<file path="config.mk">
export PLATFORM = ihp-sg13g2
export DESIGN_NAME = backscatter_switch_sequencer
export DESIGN_NICKNAME = d
export VERILOG_FILES = /design/src/rtl/backscatter_switch_sequencer.sv
export SDC_FILE = /design/constraint.sdc
export NUM_CORES = 1
export LEC_CHECK = 0
export BUFFER_PORTS_ARGS = -buffer_cell sg13g2_buf_2
export CAP_MARGIN = 25
export CELL_PAD_IN_SITES_DETAIL_PLACEMENT = 0
export CELL_PAD_IN_SITES_GLOBAL_PLACEMENT = 1
export CORE_AREA = 22 22 169 244
export DETAILED_ROUTE_END_ITERATION = 7
export DIE_AREA = 0 0 191 266
export PLACE_DENSITY = 0.8
export SLEW_MARGIN = 0
export SYNTH_ARGS = -nofsm -noshare
export SYNTH_HDL_FRONTEND = slang
export SYNTH_SLANG_ARGS = --single-unit
</file>
<file path="constraint.sdc">
create_clock -name input_clock -period 4.3 [get_ports input_clock]
set_clock_uncertainty 0.2 [all_clocks]
set_input_delay 0.215 -clock input_clock [delete_from_list [all_inputs] [get_ports input_clock]]
set_output_delay 0.215 -clock input_clock [all_outputs]
set_load 0.01 [all_outputs]
</file>
<file path="src/rtl/backscatter_switch_sequencer.sv">
// backscatter_switch_sequencer
//  Registered driver for the tag's RF switch bank. A frame runs
//  IDLE -> TONE (masked square-wave preamble) -> DATA (masked words, each
//  held for a programmable number of cycles) -> IDLE. Every output comes
//  straight from a flop, so the switch pins never see combinational glitches.
//  Optional feature macro: SWITCH_DEADTIME_EN (break-before-make between
//  differing back-to-back data symbols).
//
//  Data handshake (valid/ready): a word transfers on a rising edge where
//  data_valid and data_ready are both 1. The source holds data_in/data_last
//  stable while data_valid is high and not yet accepted. data_ready is
//  registered, and it depends only on sequencer state, never on data_valid.
//  data_in is ignored on any cycle without a transfer.
module backscatter_switch_sequencer #(
  parameter int NUM_SWITCHES = 20,
  parameter int DIV_WIDTH    = 8,
  parameter int LEN_WIDTH    = 16
) (
  input  logic                    input_clock,
  input  logic                    reset,
  input  logic                    start,
  input  logic                    abort,
  input  logic [NUM_SWITCHES-1:0] control_mask,
  input  logic [DIV_WIDTH-1:0]    tone_half_period,
  input  logic [LEN_WIDTH-1:0]    preamble_cycles,
  input  logic [LEN_WIDTH-1:0]    symbol_cycles,
  input  logic                    data_valid,
  input  logic [NUM_SWITCHES-1:0] data_in,
  input  logic                    data_last,
  output logic                    data_ready,
  output logic [NUM_SWITCHES-1:0] out_signal_switch,
  output logic                    busy,
  output logic                    done,
  output logic                    underrun,
  output logic [1:0]              dbg_state
);

  typedef enum logic [1:0] {
    ST_IDLE = 2'd0,
    ST_TONE = 2'd1,
    ST_DATA = 2'd2
  } state_t;

  state_t                  state_q;
  logic [NUM_SWITCHES-1:0] mask_q;
  logic [DIV_WIDTH-1:0]    thp_load_q;    // max(half_period,1)-1
  logic [LEN_WIDTH-1:0]    sym_load_q;    // max(symbol_cycles,1)-1
  logic [LEN_WIDTH-1:0]    pre_cnt_q;     // TONE cycles remaining after this one
  logic [DIV_WIDTH-1:0]    div_cnt_q;     // cycles until next phase toggle
  logic                    phase_q;
  logic [LEN_WIDTH-1:0]    sym_cnt_q;     // hold cycles remaining after this one
  logic                    sym_active_q;  // a data symbol is on the pins
  logic                    last_acc_q;    // the data_last word has been taken
  logic [NUM_SWITCHES-1:0] word_q;        // masked word of the current symbol
  logic [NUM_SWITCHES-1:0] out_q;
  logic                    ready_q;
  logic                    busy_q;
  logic                    done_q;
  logic                    underrun_q;

  logic [DIV_WIDTH-1:0]    thp_load_in;
  logic [LEN_WIDTH-1:0]    sym_load_in;
  logic [LEN_WIDTH-1:0]    pre_load_in;
  logic [LEN_WIDTH-1:0]    sym_cnt_dec;
  logic [NUM_SWITCHES-1:0] masked_in;
  logic                    handshake;
  logic                    sym_final;
  logic                    dead;

  // Decode zero-means-one settings, the transfer strobe and symbol boundary.
  always_comb begin
    thp_load_in = (tone_half_period == '0) ? '0 : tone_half_period - DIV_WIDTH'(1);
    sym_load_in = (symbol_cycles == '0) ? '0 : symbol_cycles - LEN_WIDTH'(1);
    pre_load_in = preamble_cycles - LEN_WIDTH'(1);
    sym_cnt_dec = sym_cnt_q - LEN_WIDTH'(1);
    masked_in   = mask_q & data_in;
    handshake   = (state_q == ST_DATA) && data_valid && ready_q;
    sym_final   = sym_active_q && (sym_cnt_q == '0);
`ifdef SWITCH_DEADTIME_EN
    // Blank the first cycle of a back-to-back symbol whose pattern differs.
    // After TONE or an underrun the pins already sit at 0 while ready waits,
    // so only symbol-to-symbol boundaries can need the extra break.
    dead        = sym_final && (sym_load_q != '0) && (masked_in != word_q);
`else
    dead        = 1'b0;
`endif
  end

  // Frame sequencer: state, counters and all registered outputs.
  always_ff @(posedge input_clock) begin
    if (reset) begin
      state_q      <= ST_IDLE;
      mask_q       <= '0;
      thp_load_q   <= '0;
      sym_load_q   <= '0;
      pre_cnt_q    <= '0;
      div_cnt_q    <= '0;
      phase_q      <= 1'b0;
      sym_cnt_q    <= '0;
      sym_active_q <= 1'b0;
      last_acc_q   <= 1'b0;
      word_q       <= '0;
      out_q        <= '0;
      ready_q      <= 1'b0;
      busy_q       <= 1'b0;
      done_q       <= 1'b0;
      underrun_q   <= 1'b0;
    end else if (abort) begin
      state_q      <= ST_IDLE;
      phase_q      <= 1'b0;
      sym_active_q <= 1'b0;
      last_acc_q   <= 1'b0;
      out_q        <= '0;
      ready_q      <= 1'b0;
      busy_q       <= 1'b0;
      done_q       <= 1'b0;
      underrun_q   <= 1'b0;
    end else begin
      done_q     <= 1'b0;
      underrun_q <= 1'b0;
      case (state_q)
        ST_IDLE: begin
          out_q   <= '0;
          ready_q <= 1'b0;
          busy_q  <= 1'b0;
          if (start) begin
            mask_q       <= control_mask;
            thp_load_q   <= thp_load_in;
            sym_load_q   <= sym_load_in;
            sym_cnt_q    <= '0;
            sym_active_q <= 1'b0;
            last_acc_q   <= 1'b0;
            busy_q       <= 1'b1;
            if (preamble_cycles == '0) begin
              state_q <= ST_DATA;
              ready_q <= 1'b1;
            end else begin
              // Divider restarts here; first tone cycle has phase 1.
              state_q   <= ST_TONE;
              pre_cnt_q <= pre_load_in;
              div_cnt_q <= thp_load_in;
              phase_q   <= 1'b1;
              out_q     <= control_mask;
            end
          end
        end

        ST_TONE: begin
          if (pre_cnt_q == '0) begin
            state_q      <= ST_DATA;
            out_q        <= '0;
            ready_q      <= 1'b1;
            sym_active_q <= 1'b0;
          end else begin
            pre_cnt_q <= pre_cnt_q - LEN_WIDTH'(1);
            if (div_cnt_q == '0) begin
              phase_q   <= ~phase_q;
              div_cnt_q <= thp_load_q;
              out_q     <= mask_q & {NUM_SWITCHES{~phase_q}};
            end else begin
              div_cnt_q <= div_cnt_q - DIV_WIDTH'(1);
              out_q     <= mask_q & {NUM_SWITCHES{phase_q}};
            end
          end
        end

        ST_DATA: begin
          if (handshake) begin
            sym_active_q <= 1'b1;
            sym_cnt_q    <= sym_load_q;
            last_acc_q   <= data_last;
            word_q       <= masked_in;
            out_q        <= dead ? '0 : masked_in;
            ready_q      <= (sym_load_q == '0) && !data_last;
          end else if (sym_final) begin
            sym_active_q <= 1'b0;
            out_q        <= '0;
            if (last_acc_q) begin
              state_q <= ST_IDLE;
              busy_q  <= 1'b0;
              done_q  <= 1'b1;
              ready_q <= 1'b0;
            end else begin
              underrun_q <= 1'b1;
              ready_q    <= 1'b1;
            end
          end else if (sym_active_q) begin
            sym_cnt_q <= sym_cnt_dec;
            out_q     <= word_q;
            ready_q   <= (sym_cnt_dec == '0) && !last_acc_q;
          end else begin
            // Waiting for a word (after entry or after an underrun).
            out_q   <= '0;
            ready_q <= 1'b1;
          end
        end

        default: begin
          state_q <= ST_IDLE;
          out_q   <= '0;
          ready_q <= 1'b0;
          busy_q  <= 1'b0;
        end
      endcase
    end
  end

  assign data_ready        = ready_q;
  assign out_signal_switch = out_q;
  assign busy              = busy_q;
  assign done              = done_q;
  assign underrun          = underrun_q;
  assign dbg_state         = state_q;

endmodule

</file>
After elaboration in Yosys (flattened, before gate mapping)
Cells that the tools add are included.
{"block": "op_classes", "n_shift": 0, "reduce_logical": 30, "n_mux": 57, "n_mul": 0, "n_lt_le_gt_ge": 0, "n_div": 0, "add_sub_neg": 6, "eq_ne": 14, "bitwise_logic": 8}
{"cell": "20-bit 2-to-1 mux", "count": 7}
{"cell": "16-bit 2-to-1 mux", "count": 8}
{"cell": "16-bit zero test", "count": 6}
{"cell": "16-bit one-hot mux with 2 select lines", "count": 2}
{"cell": "16-bit by 1-bit subtractor with 16-bit output (second input constant)", "count": 4}
{"cell": "20-bit bitwise AND", "count": 3}
{"cell": "20-bit one-hot mux with 3 select lines", "count": 1}
{"cell": "8-bit 2-to-1 mux", "count": 5}
{"cell": "1-bit 2-to-1 mux", "count": 21}
{"cell": "5-bit AND reduction", "count": 4}
{"cell": "2-bit != test (second input constant)", "count": 9}
{"cell": "8-bit zero test", "count": 2}
{"cell": "8-bit one-hot mux with 2 select lines", "count": 1}
{"cell": "8-bit by 1-bit subtractor with 8-bit output (second input constant)", "count": 2}
{"cell": "2-bit 2-to-1 mux", "count": 6}
{"cell": "3-bit != test (second input constant)", "count": 3}
{"cell": "1-bit one-hot mux with 3 select lines", "count": 3}
{"cell": "3-bit AND reduction", "count": 3}
{"cell": "4-bit AND reduction", "count": 2}
{"cell": "2-bit one-hot mux with 3 select lines", "count": 1}
{"cell": "1-bit logical AND", "count": 5}
{"cell": "1-bit inverter", "count": 5}
{"cell": "5-bit OR reduction", "count": 1}
{"cell": "1-bit one-hot mux with 2 select lines", "count": 2}
{"cell": "7 further kinds", "count": 9}
{"block": "totals", "regBits": 133, "mem_bits_ro": 0, "ram_bits": 0, "latch_bits": 0, "out_inout_bits": 26, "memories": 0}

Longest topological paths before layout
Gate-level depths: netlist of the first run.
{"block": "logic_depth", "depth_word": 7, "mapped_depth": 10}

Worst setup path in the final report of the first run
{"block": "layout_timing", "from": "input port symbol_cycles[0]", "to": "register sym_load_q[14]"}
{"block": "layout_via", "elab_chain_len": 2}
{"item": "from (decl)", "line": "26", "text": "input logic [LEN_WIDTH-1:0] symbol_cycles,"}
{"item": "16-bit by 1-bit subtractor with 16-bit output or 16-bit zero test (tied branches)", "line": "73", "text": "sym_load_in = (symbol_cycles == '0) ? '0 : symbol_cycles - LEN_WIDTH'(1);"}
{"item": "16-bit 2-to-1 mux (*)", "line": "73"}
{"item": "to (signal assigned)", "line": "129", "text": "sym_load_q <= sym_load_in;"}
{"item": "to (decl)", "line": "47", "text": "logic [LEN_WIDTH-1:0] sym_load_q;"}
Mark *: on every way between the ends. The rest lies on a longest branch, timed or not.
A chain may end at the register's enable or synchronous reset.

==> out/results.txt, run 1 <==
multiplexer share of the synthesized area - 0.0191
startpoint types - primary input
Mean Syn Cell Area - 14.9 um2
storage element area - 6520 um2
die width - 191 um
simple-gate share of the synthesized area - 0.257
Fin. Hold Viols - 0
Final Routed Wirelength - 31300 um
failing checks - max-fanout violations
First-pass DRT Iterations - 5
Remaining DRCs - 0
crit path DAT - 2.52 ns
via count of the first global-routing pass - 7901
Max Cap Viol - 0
setup TNS - 0 ns
Resize count post-CTS - 0
Most used DFF post-synth - dfrbpq_1
Die Area - 50800 um2
Max FO, Critical Path - 7
CP Cell Sequence - dlygate4sd3_1 > buf_2 > or4_1 > nor4_2 > nand3b_1 > o21ai_1 > dlygate4sd3_1 > a21oi_1 > dlygate4sd3_1
via count - 7704
CTS root buf - buf_8
cell taking the most area after synthesis - dfrbpq_1
Clock Latency Late Sink - 0.38 ns
share of post-route cells with drive strength above 1 - 0.127
Fin Hold WS - 0.0729 ns
IO Port Bufs - 111
Metal3 wire length - 13600 um
Via density - 5.80
Filler Cell Count - 1738
WHS Path Cells - 4
RePlAce Congestion - 0.521
Compound-Gate Fraction of Synth Area - 0.179
PwrDens - 192 nW/um2
Starting Density - 0.442
post-DR wirelength/cell - 23.6 um
main combinational cell family by area after synthesis - simple AND/OR/NAND/NOR gates
Final ANT Viol Nets - 0
period utilization - 0.575
row count - 58
Synth top area share - 0.458
Slew Viols, Final - 0
register area share after synthesis - 0.458
CTS Buf Count - 49
die height - 266 um
Max stage delay on crit path - 0.39 ns
Tmin final - 2.47 ns
CORE AREA - 32200 um2
largest net degree at the start of global routing - 17
count of cell types in the netlist - 36
Yosys warnings - 1
antenna diode count - 0
Max Root-Sink Buffers - 3
Slew HR - 0.708
HPWL after DPL - 23600 um
f_max - 404 MHz
top-count cell post-synth - dfrbpq_1
GRT Resource Usage Total - 0.0848
Reg2Reg Depth - 8
well tap count - 0
Iter 0 DRT Violations - 416
top cells by area, synth - dfrbpq_1 46%, a21oi_1 8.4%, nand2_1 6.0%, o21ai_1 4.7%, nor2_1 3.8%
XOR/XNOR share of the synthesized area - 0.0235
first-pass GRT wire length - 50200 um
Metal2 WL - 16700 um
Multi-input gate area - 6810 um2
Pleak - 950 nW
CP Depth - 9
H-tree depth - 5
Synth top cells by count - 133 x dfrbpq_1, 132 x a21oi_1, 118 x nand2_1, 75 x nor2_1, 73 x o21ai_1
Area growth syn-to-layout - 33.4%
CP Buf/Inv Count - 4
crit path kind - in -> reg
Slew @ Worst Pin - 0.732 ns
CP Capture Type - flop
synthesized flop and latch total - 133
Util after Layout - 0.589
initial antenna violation count - 0
CTS tree - built
Congestion Overflow GR - 0
crit-path most repeated cell - dlygate4sd3_1
max-fanout violation count - 1
Metal4 WL post-DR - 1010 um
Syn Inst Count - 953
Final setup viols - 0
Top Family by Delay on Critical Path - buffers and inverters
RSZ-0062 raised after global routing - no
clk slew on worst S/H paths - 0.03 ns
outcome - finished, violations left
Nets - 1411
Required @ worst endpoint - 4.34 ns
I/O pin total - 112
VDD IR max - 0.0243 V
clock sinks - 133
Slowest-stage cell, CP - dlygate4sd3_1
Hold WC Path Type - in -> reg
mapped cell area - 14200 um2
## layer usage
layer   vias up  track usage  part of all wire
Metal4        5      0.00187             0.032
Metal5        -            0           0.00038
Metal3      184        0.127              0.43
Metal1     4060            -                 -
Metal2     3455        0.221              0.53
## worst reg2reg max path, stage delays in order, from the launching register on
cell,delay (ns)
dfrbpq_1,0.18
nor2b_1,0.34
buf_1,0.27
mux2_1,0.24
nand4_1,0.29
a21oi_1,0.23
a21oi_1,0.10
dlygate4sd3_1,0.39
a21o_1,0.10
## sequential cells by signal (all words and copies together) (netlist names), 2 cells and up
signal	count
dbg_state	2
div_cnt_q	8
mask_q	20
out_signal_switch	20
pre_cnt_q	16
sym_cnt_q	16
sym_load_q	16
thp_load_q	8
word_q	20
## layout by cell type (no fill, tap or decap), types with 18 or more instances in the layout
master / count
nor3_1: 31
buf_1: 70
nand2_1: 118
nor2_1: 75
a22oi_1: 32
nor2b_1: 18
o21ai_1: 73
a221oi_1: 18
buf_8: 33
nor4_1: 23
inv_1: 25
and2_1: 23
nand2b_1: 27
buf_2: 111
dfrbpq_1: 133
tiehi: 133
dlygate4sd3_1: 94
nand3_1: 41
a21oi_1: 132
## path summary, 6_finish.rpt
check / start / endpoint / slack (ns)
worst max-delay path: symbol_cycles[0] / sym_load_q[14]$_SDFFE_PP0P_ / 1.83
worst min-delay path: data_valid / sym_cnt_q[11]$_SDFFE_PP0P_ / 0.07
worst max register to register: dbg_state[0]$_SDFFE_PP0P_ / pre_cnt_q[15]$_SDFFE_PP0P_ / 1.84
worst min register to register: word_q[14]$_SDFFE_PP0P_ / word_q[14]$_SDFFE_PP0P_ / 0.09
## cell families after synthesis
group	count (synthesis)
other	1
and+or+nand+nor	414
AOI/OAI and AO/OA	261
buffers and inverters	106
muxes	15
xor gates and xnor gates	23
DFF	133
## power breakdown
| group | switching (mW) | internal (mW) |
|---|---|---|
| Combinational | 0.165 | 0.151 |
| Clock | 0.459 | 1.11 |
| Sequential | 0.0257 | 1.74 |
| Total | 0.650 | 2.99 |
## per-stage QoR
stage	instances	power [mW]	instance area, um2	setup WS [ns]
2_1_floorplan	1085	1.95	15200	2.70
3_3_place_gp	1180	2.03	15900	2.16
3_5_place_dp	1180	2.03	15900	2.12
6_report	1328	3.64	19000	1.83
5_1_grt	1328	3.76	19000	1.67
4_1_cts	1328	3.66	19000	1.82
## final cells by class
type / instances / area share
clock inverters: 5 / 0.00143
inverters: 20 / 0.00574
repair buffers: 275 / 0.161
flip-flops and latches: 133 / 0.343
tie cells: 133 / 0.0509
clock buffers: 49 / 0.0793
multi-input cells: 713 / 0.359
## what timing repair did
| item | 4_1_cts | 5_1_grt |
|---|---|---|
| hold buffers | 94 | 0 |
| setup endpoints to repair | 0 | 0 |
| hold endpoints to repair | 112 | 0 |
| setup buffers | 0 | 0 |
(Power assumes the default switching activity.)
==> run 2, diff against run 1 <==
--- a/config.mk
+++ b/config.mk
@@ -9,10 +9,10 @@
 export CAP_MARGIN = 25
 export CELL_PAD_IN_SITES_DETAIL_PLACEMENT = 0
 export CELL_PAD_IN_SITES_GLOBAL_PLACEMENT = 1
-export CORE_AREA = 22 22 169 244
+export CORE_AREA = 22 22 174 252
 export DETAILED_ROUTE_END_ITERATION = 7
-export DIE_AREA = 0 0 191 266
-export PLACE_DENSITY = 0.8
+export DIE_AREA = 0 0 196 274
+export PLACE_DENSITY = 0.78
 export SLEW_MARGIN = 0
 export SYNTH_ARGS = -nofsm -noshare
 export SYNTH_HDL_FRONTEND = slang
==> constraint.sdc (replaced) <==
create_clock -name input_clock -period 2.2 [get_ports input_clock]
set_clock_uncertainty 0.2 [all_clocks]
set_input_delay 0.11 -clock input_clock [delete_from_list [all_inputs] [get_ports input_clock]]
set_output_delay 0.11 -clock input_clock [all_outputs]
set_load 0.01 [all_outputs]
==> run 2 against run 1 <==
Against the previous run: first-iteration DRC count rose by 0.96%; count of clock-buffer cells in the layout did not move; design area rose by 2.0%; the run still ends with max-fanout violations unresolved; utilization fell by 2.7 points; flip-flop and latch count did not move; global-route usage fell by 0.23 points; largest cell class unchanged; critical path type is now reg -> reg; setup slack got worse by 1.8 ns; largest power group unchanged; via count rose by 3.6%; sequential share of layout area fell by 0.67 points; final cell count rose by 2.4%; routed wire length rose by 4.8%; register-to-register slack got worse by 1.8 ns.
==> out/results.txt, run 2 (synthesis gave the netlist of run 1 again) <==
Worst Hold Path EP - sym_load_q[5]$_SDFFE_PP0P_
via count - 7984 (+3.6%)
Hold WC Path Type - in -> reg
period utilization - 0.973
clk slew on worst S/H paths - 0.03 ns (about the same)
f_max - 467 MHz
die width - 196 um (+2.6%)
I/O pin total - 112 (unchanged)
Worst R2R End - pre_cnt_q[15]$_SDFFE_PP0P_
Required @ worst endpoint - 2.27 ns (-2.07 ns)
clock sinks - 133 (unchanged)
Metal3 wire length - 14000 um (+3.1%)
crit path kind - reg -> reg
Slew HR - 0.853 (+0.145)
die height - 274 um (+3.0%)
row count - 60 (+3.4%)
startpoint types - flop
WHS Path Cells - 6 (+2)
Final setup viols - 0 (unchanged)
failing checks - max-fanout violations
HPWL after DPL - 24600 um (+4.2%)
Slew Viols, Final - 0 (unchanged)
Slew @ Worst Pin - 0.369 ns (-0.362 ns)
Worst R2R Setup Slack - 0.06 ns (-1.78 ns)
Tmin final - 2.14 ns
Clock Latency Late Sink - 0.38 ns (about the same)
Hold Startpoint - symbol_cycles[3]
Final Routed Wirelength - 32800 um (+4.8%)
PwrDens - 370 nW/um2 (+93%)
Remaining DRCs - 0 (unchanged)
CTS root buf - buf_8
GRT Resource Usage Total - 0.0826 (-0.00227)
RR Startpoint - dbg_state[0]$_SDFFE_PP0P_
via count of the first global-routing pass - 8014 (+1.4%)
Fin. Hold Viols - 0 (unchanged)
RSZ-0062 raised after global routing - yes
post-DR wirelength/cell - 24.1 um (+2.3%)
Pleak - 1070 nW (+12%)
initial antenna violation count - 0 (unchanged)
Congestion Overflow GR - 0 (unchanged)
Starting Density - 0.414 (-0.0282)
Fin Hold WS - 0.0347 ns (-0.0383 ns)
largest net degree at the start of global routing - 17 (unchanged)
CP Capture Type - flop
Die Area - 53700 um2 (+5.7%)
pre-CTS setup slack - 0.336 ns (-1.79 ns)
Area growth syn-to-layout - 36.0%
Metal2 WL - 17600 um (+5.3%)
CORE AREA - 34400 um2 (+6.8%)
crit path DAT - 2.21 ns (-0.31 ns)
max-fanout violation count - 1 (unchanged)
first-pass GRT wire length - 52100 um (+3.7%)
IO Port Bufs - 111 (unchanged)
Final ANT Viol Nets - 0 (unchanged)
VDD IR max - 0.00963 V (-60%)
H-tree depth - 5 (unchanged)
share of post-route cells with drive strength above 1 - 0.130 (+0.00364)
well tap count - 0 (unchanged)
Metal4 WL post-DR - 1210 um (+20%)
Reg2Reg Depth - 9 (+1)
Max FO, Critical Path - 8 (+1)
CTS Buf Count - 49 (unchanged)
CTS tree - built
Max Cap Viol - 0 (unchanged)
setup ws final - 0.0599 ns (-1.77 ns)
Via density - 5.87 (+1.2%)
Iter 0 DRT Violations - 420 (+0.96%)
Nets - 1443 (+2.3%)
most frequent cells in the layout - 133 x dfrbpq_1, 133 x tiehi, 132 x a21oi_1
outcome - finished, violations left
First-pass DRT Iterations - 4 (-1)
antenna diode count - 0 (unchanged)
RePlAce Congestion - 0.535 (+2.7%)
Max Root-Sink Buffers - 3 (unchanged)
## run 2: worst max-delay path, stage by stage, from the launching register on
cell,delay [ns]
dfrbpq_1,0.18
buf_1,0.15
nand2b_1,0.19
buf_1,0.17
buf_1,0.20
nand2_1,0.11
a21oi_1,0.20
a21oi_1,0.12
dlygate4sd3_1,0.40
a21o_1,0.10
## run 2: through the flow
stage               instance area, um2   util  cells  setup TNS (ns)  total power, mW
global route                     19400  0.563   1360         -0.0582             7.41
floorplan                        15200      -   1085               0             3.80
CTS                              19300  0.561   1355               0             7.19
global placement                 16000  0.466   1193               0             3.99
detailed placement               16000  0.466   1193               0             3.99
finish                           19400  0.563   1360               0             7.16
## run 2: area by class of cell
cell class	count	area (um2)
fill	1906	15000
multi-input combinational	713	6810
sequential	133	6520
timing repair buffer	307	3420
clock buffer	49	1500
tie	133	965
inverter	20	109
clock inverter	5	27.2
## run 2: how the worst max path moves through the flow
stage	start	endpoint	slack, ns	cells after the start
global placement	dbg_state[0]$_SDFFE_PP0P_	pre_cnt_q[8]$_SDFFE_PP0P_	0.35	8
floorplan	dbg_state[0]$_SDFFE_PP0P_	pre_cnt_q[14]$_SDFFE_PP0P_	0.60	10
finish	dbg_state[0]$_SDFFE_PP0P_	pre_cnt_q[15]$_SDFFE_PP0P_	0.06	9
global route	dbg_state[0]$_SDFFE_PP0P_	pre_cnt_q[15]$_SDFFE_PP0P_	-0.03	8
CTS	dbg_state[0]$_SDFFE_PP0P_	pre_cnt_q[15]$_SDFFE_PP0P_	0.07	8
detailed placement	div_cnt_q[0]$_SDFFE_PP0P_	out_signal_switch[13]$_SDFF_PP0_	0.34	7
## run 2: report_power, final
part	switching [mW]	internal, mW
registers	0.0497	3.39
logic	0.337	0.316
clock network	0.903	2.16
## run 2: layer usage
layer	part of all wire	track usage	up-vias
Metal1	-	-	4129
Metal2	0.54	0.214	3642
Metal3	0.43	0.125	213
Metal4	0.037	0.000817	0
Metal5	0	0	-
## run 2: what timing repair did
| action | in CTS | in global routing |
|---|---|---|
| setup buffers | 0 | 5 |
| hold buffers | 108 | 0 |
| resized for setup | 0 | 1 |
| setup endpoints to repair | 0 | 6 |
| endpoints found under the hold margin | 128 | 0 |
==> run 3, diff against run 2 <==
--- a/config.mk
+++ b/config.mk
@@ -7,7 +7,7 @@
 export LEC_CHECK = 0
 export BUFFER_PORTS_ARGS = -buffer_cell sg13g2_buf_2
 export CAP_MARGIN = 25
-export CELL_PAD_IN_SITES_DETAIL_PLACEMENT = 0
+export CELL_PAD_IN_SITES_DETAIL_PLACEMENT = 1
 export CELL_PAD_IN_SITES_GLOBAL_PLACEMENT = 1
 export CORE_AREA = 22 22 174 252
 export DETAILED_ROUTE_END_ITERATION = 7
==> run 3 against run 2 <==
Against the previous run: the flow still finishes with violations (max-fanout violations); routed wire length increased by 13%; design area increased by 0.51%; register-to-register slack improved by 0.04 ns; non-clock buffer count rose by 6; total power is 0.83% higher; final cell count increased by 0.44%; count of clock-buffer cells in the layout unchanged; global-route usage is 1.0 points higher; sequential power is essentially flat; largest cell class unchanged; largest power group unchanged.
==> out/results.txt, run 3 (synthesis gave the netlist of run 1 again) <==
CP Capture Type - flop
Area growth syn-to-layout - 36.7%
Slowest-stage cell, CP - dlygate4sd3_1
CP Cell Sequence - nor2b_2 > buf_2 > mux2_1 > nand4_1 > buf_1 > nor2_1 > or2_1 > dlygate4sd3_1 > a21oi_1
Congestion Overflow GR - 0 (unchanged)
Pleak - 930 nW (-13%)
Max FO, Critical Path - 8 (unchanged)
Max Cap Viol - 0 (unchanged)
Max Root-Sink Buffers - 3 (unchanged)
RePlAce Congestion - 0.535 (unchanged)
Die Area - 53700 um2 (unchanged)
via count of the first global-routing pass - 8502 (+6.1%)
Top Family by Delay on Critical Path - buffers and inverters
GRT Resource Usage Total - 0.0928 (+0.0102)
Hold WC Path Type - in -> reg
PwrDens - 371 nW/um2 (+0.32%)
First-pass DRT Iterations - 5 (+1)
crit path kind - reg -> reg
Via density - 5.95 (+1.3%)
well tap count - 0 (unchanged)
outcome - finished, violations left
Nets - 1449 (+0.42%)
Final setup viols - 0 (unchanged)
antenna diode count - 0 (unchanged)
Tmin final - 2.10 ns (-0.0351 ns)
clk slew on worst S/H paths - 0.03 ns (about the same)
Power Total - 7.22 mW (+0.83%)
most frequent cells in the layout - 133 x dfrbpq_1, 133 x tiehi, 131 x a21oi_1
CP Depth - 9 (unchanged)
WHS Path Cells - 6 (unchanged)
CTS tree - built
CTS root buf - buf_8
crit path DAT - 2.15 ns (-0.06 ns)
Iter 0 DRT Violations - 467 (+11%)
die height - 274 um (unchanged)
Starting Density - 0.414 (unchanged)
H-tree depth - 5 (unchanged)
failing checks - max-fanout violations
Fin. Hold Viols - 0 (unchanged)
RSZ-0062 raised after global routing - no
IO Port Bufs - 111 (unchanged)
row count - 60 (unchanged)
VDD IR max - 0.0115 V (+19%)
Final ANT Viol Nets - 0 (unchanged)
HPWL after DPL - 26400 um (+7.5%)
via count - 8124 (+1.8%)
Final Routed Wirelength - 37000 um (+13%)
largest net degree at the start of global routing - 17 (unchanged)
Slew HR - 0.857 (+0.00451)
Max stage delay on crit path - 0.39 ns (about the same)
Remaining DRCs - 0 (unchanged)
max-fanout violation count - 1 (unchanged)
Filler Cell Count - 2325 (+22%)
post-DR wirelength/cell - 27.1 um (+12%)
CORE AREA - 34400 um2 (unchanged)
Slew @ Worst Pin - 0.358 ns (-0.0113 ns)
first-pass GRT wire length - 58400 um (+12%)
die width - 196 um (unchanged)
period utilization - 0.957 (-0.0160)
Slew Viols, Final - 0 (unchanged)
CTS Buf Count - 49 (unchanged)
I/O pin total - 112 (unchanged)
Clock Latency Late Sink - 0.37 ns (about the same)
Required @ worst endpoint - 2.24 ns (-0.03 ns)
CP Buf/Inv Count - 3 (-1)
clock sinks - 133 (unchanged)
startpoint types - flop
share of post-route cells with drive strength above 1 - 0.134 (+0.00382)
setup TNS - 0 ns (unchanged)
f_max - 475 MHz (+1.7%)
initial antenna violation count - 0 (unchanged)
Reg2Reg Depth - 9 (unchanged)
==> run 3: cell type report <==
class | instances | area (um2) | area share
Tie cell | 133 | 965 | 0.0496
Clock buffer | 49 | 1500 | 0.0773
Timing Repair Buffer | 313 | 3490 | 0.179
Inverter | 20 | 109 | 0.00560
Multi-Input combinational cell | 713 | 6840 | 0.352
Sequential cell | 133 | 6520 | 0.335
Clock inverter | 5 | 27.2 | 0.00140
==> run 3: metal layers <==
layer | global-route usage | wire, um | vias up
Metal4 | 0.00286 | 1650 | 4
Metal1 | - | - | 4139
Metal3 | 0.130 | 14700 | 237
Metal2 | 0.252 | 20700 | 3744
Metal5 | 0 | 4 | -
==> run 3: report_power, final <==
part / internal, mW / switching, mW / total, mW
Clock: 2.16 / 0.932 / 3.09
Sequential: 3.39 / 0.0544 / 3.45
Combinational: 0.323 / 0.355 / 0.678
==> run 3: stage by stage <==
stage                     instances  cell area (um2)  worst slack, ns  utilization  hold slack (ns)
after floorplan                1085            15200            0.604            -           0.0142
after global placement         1193            16000            0.352        0.466           0.0835
after detailed placement       1193            16000            0.323        0.466           0.0874
after CTS                      1357            19300           0.0358        0.562           0.0185
after global routing           1366            19500          0.00795        0.566           0.0476
final                          1366            19500           0.0951        0.566           0.0437
==> run 3: repair_timing <==
item,CTS,global route
gates resized for setup,0,5
setup buffers,0,9
endpoints found under the setup margin,0,5
hold endpoints to repair,128,0
hold buffers,110,0
==> run 3: worst reg2reg max path, stage delays in order, from the launching register on <==
cell           delay [ns]
dfrbpq_1             0.22
nor2b_2              0.18
buf_2                0.14
mux2_1               0.21
nand4_1              0.19
buf_1                0.15
nor2_1               0.10
or2_1                0.10
dlygate4sd3_1        0.39
a21oi_1              0.09
==> run 3: path summary, 6_finish.rpt <==
path | startpoint | to | slack [ns]
min | symbol_cycles[2] | sym_load_q[5]$_SDFFE_PP0P_ | 0.04
max | dbg_state[1]$_SDFFE_PP0P_ | pre_cnt_q[13]$_SDFFE_PP0P_ | 0.1
min reg2reg | thp_load_q[3]$_SDFFE_PP0P_ | thp_load_q[3]$_SDFFE_PP0P_ | 0.10
max reg2reg | dbg_state[1]$_SDFFE_PP0P_ | pre_cnt_q[13]$_SDFFE_PP0P_ | 0.1
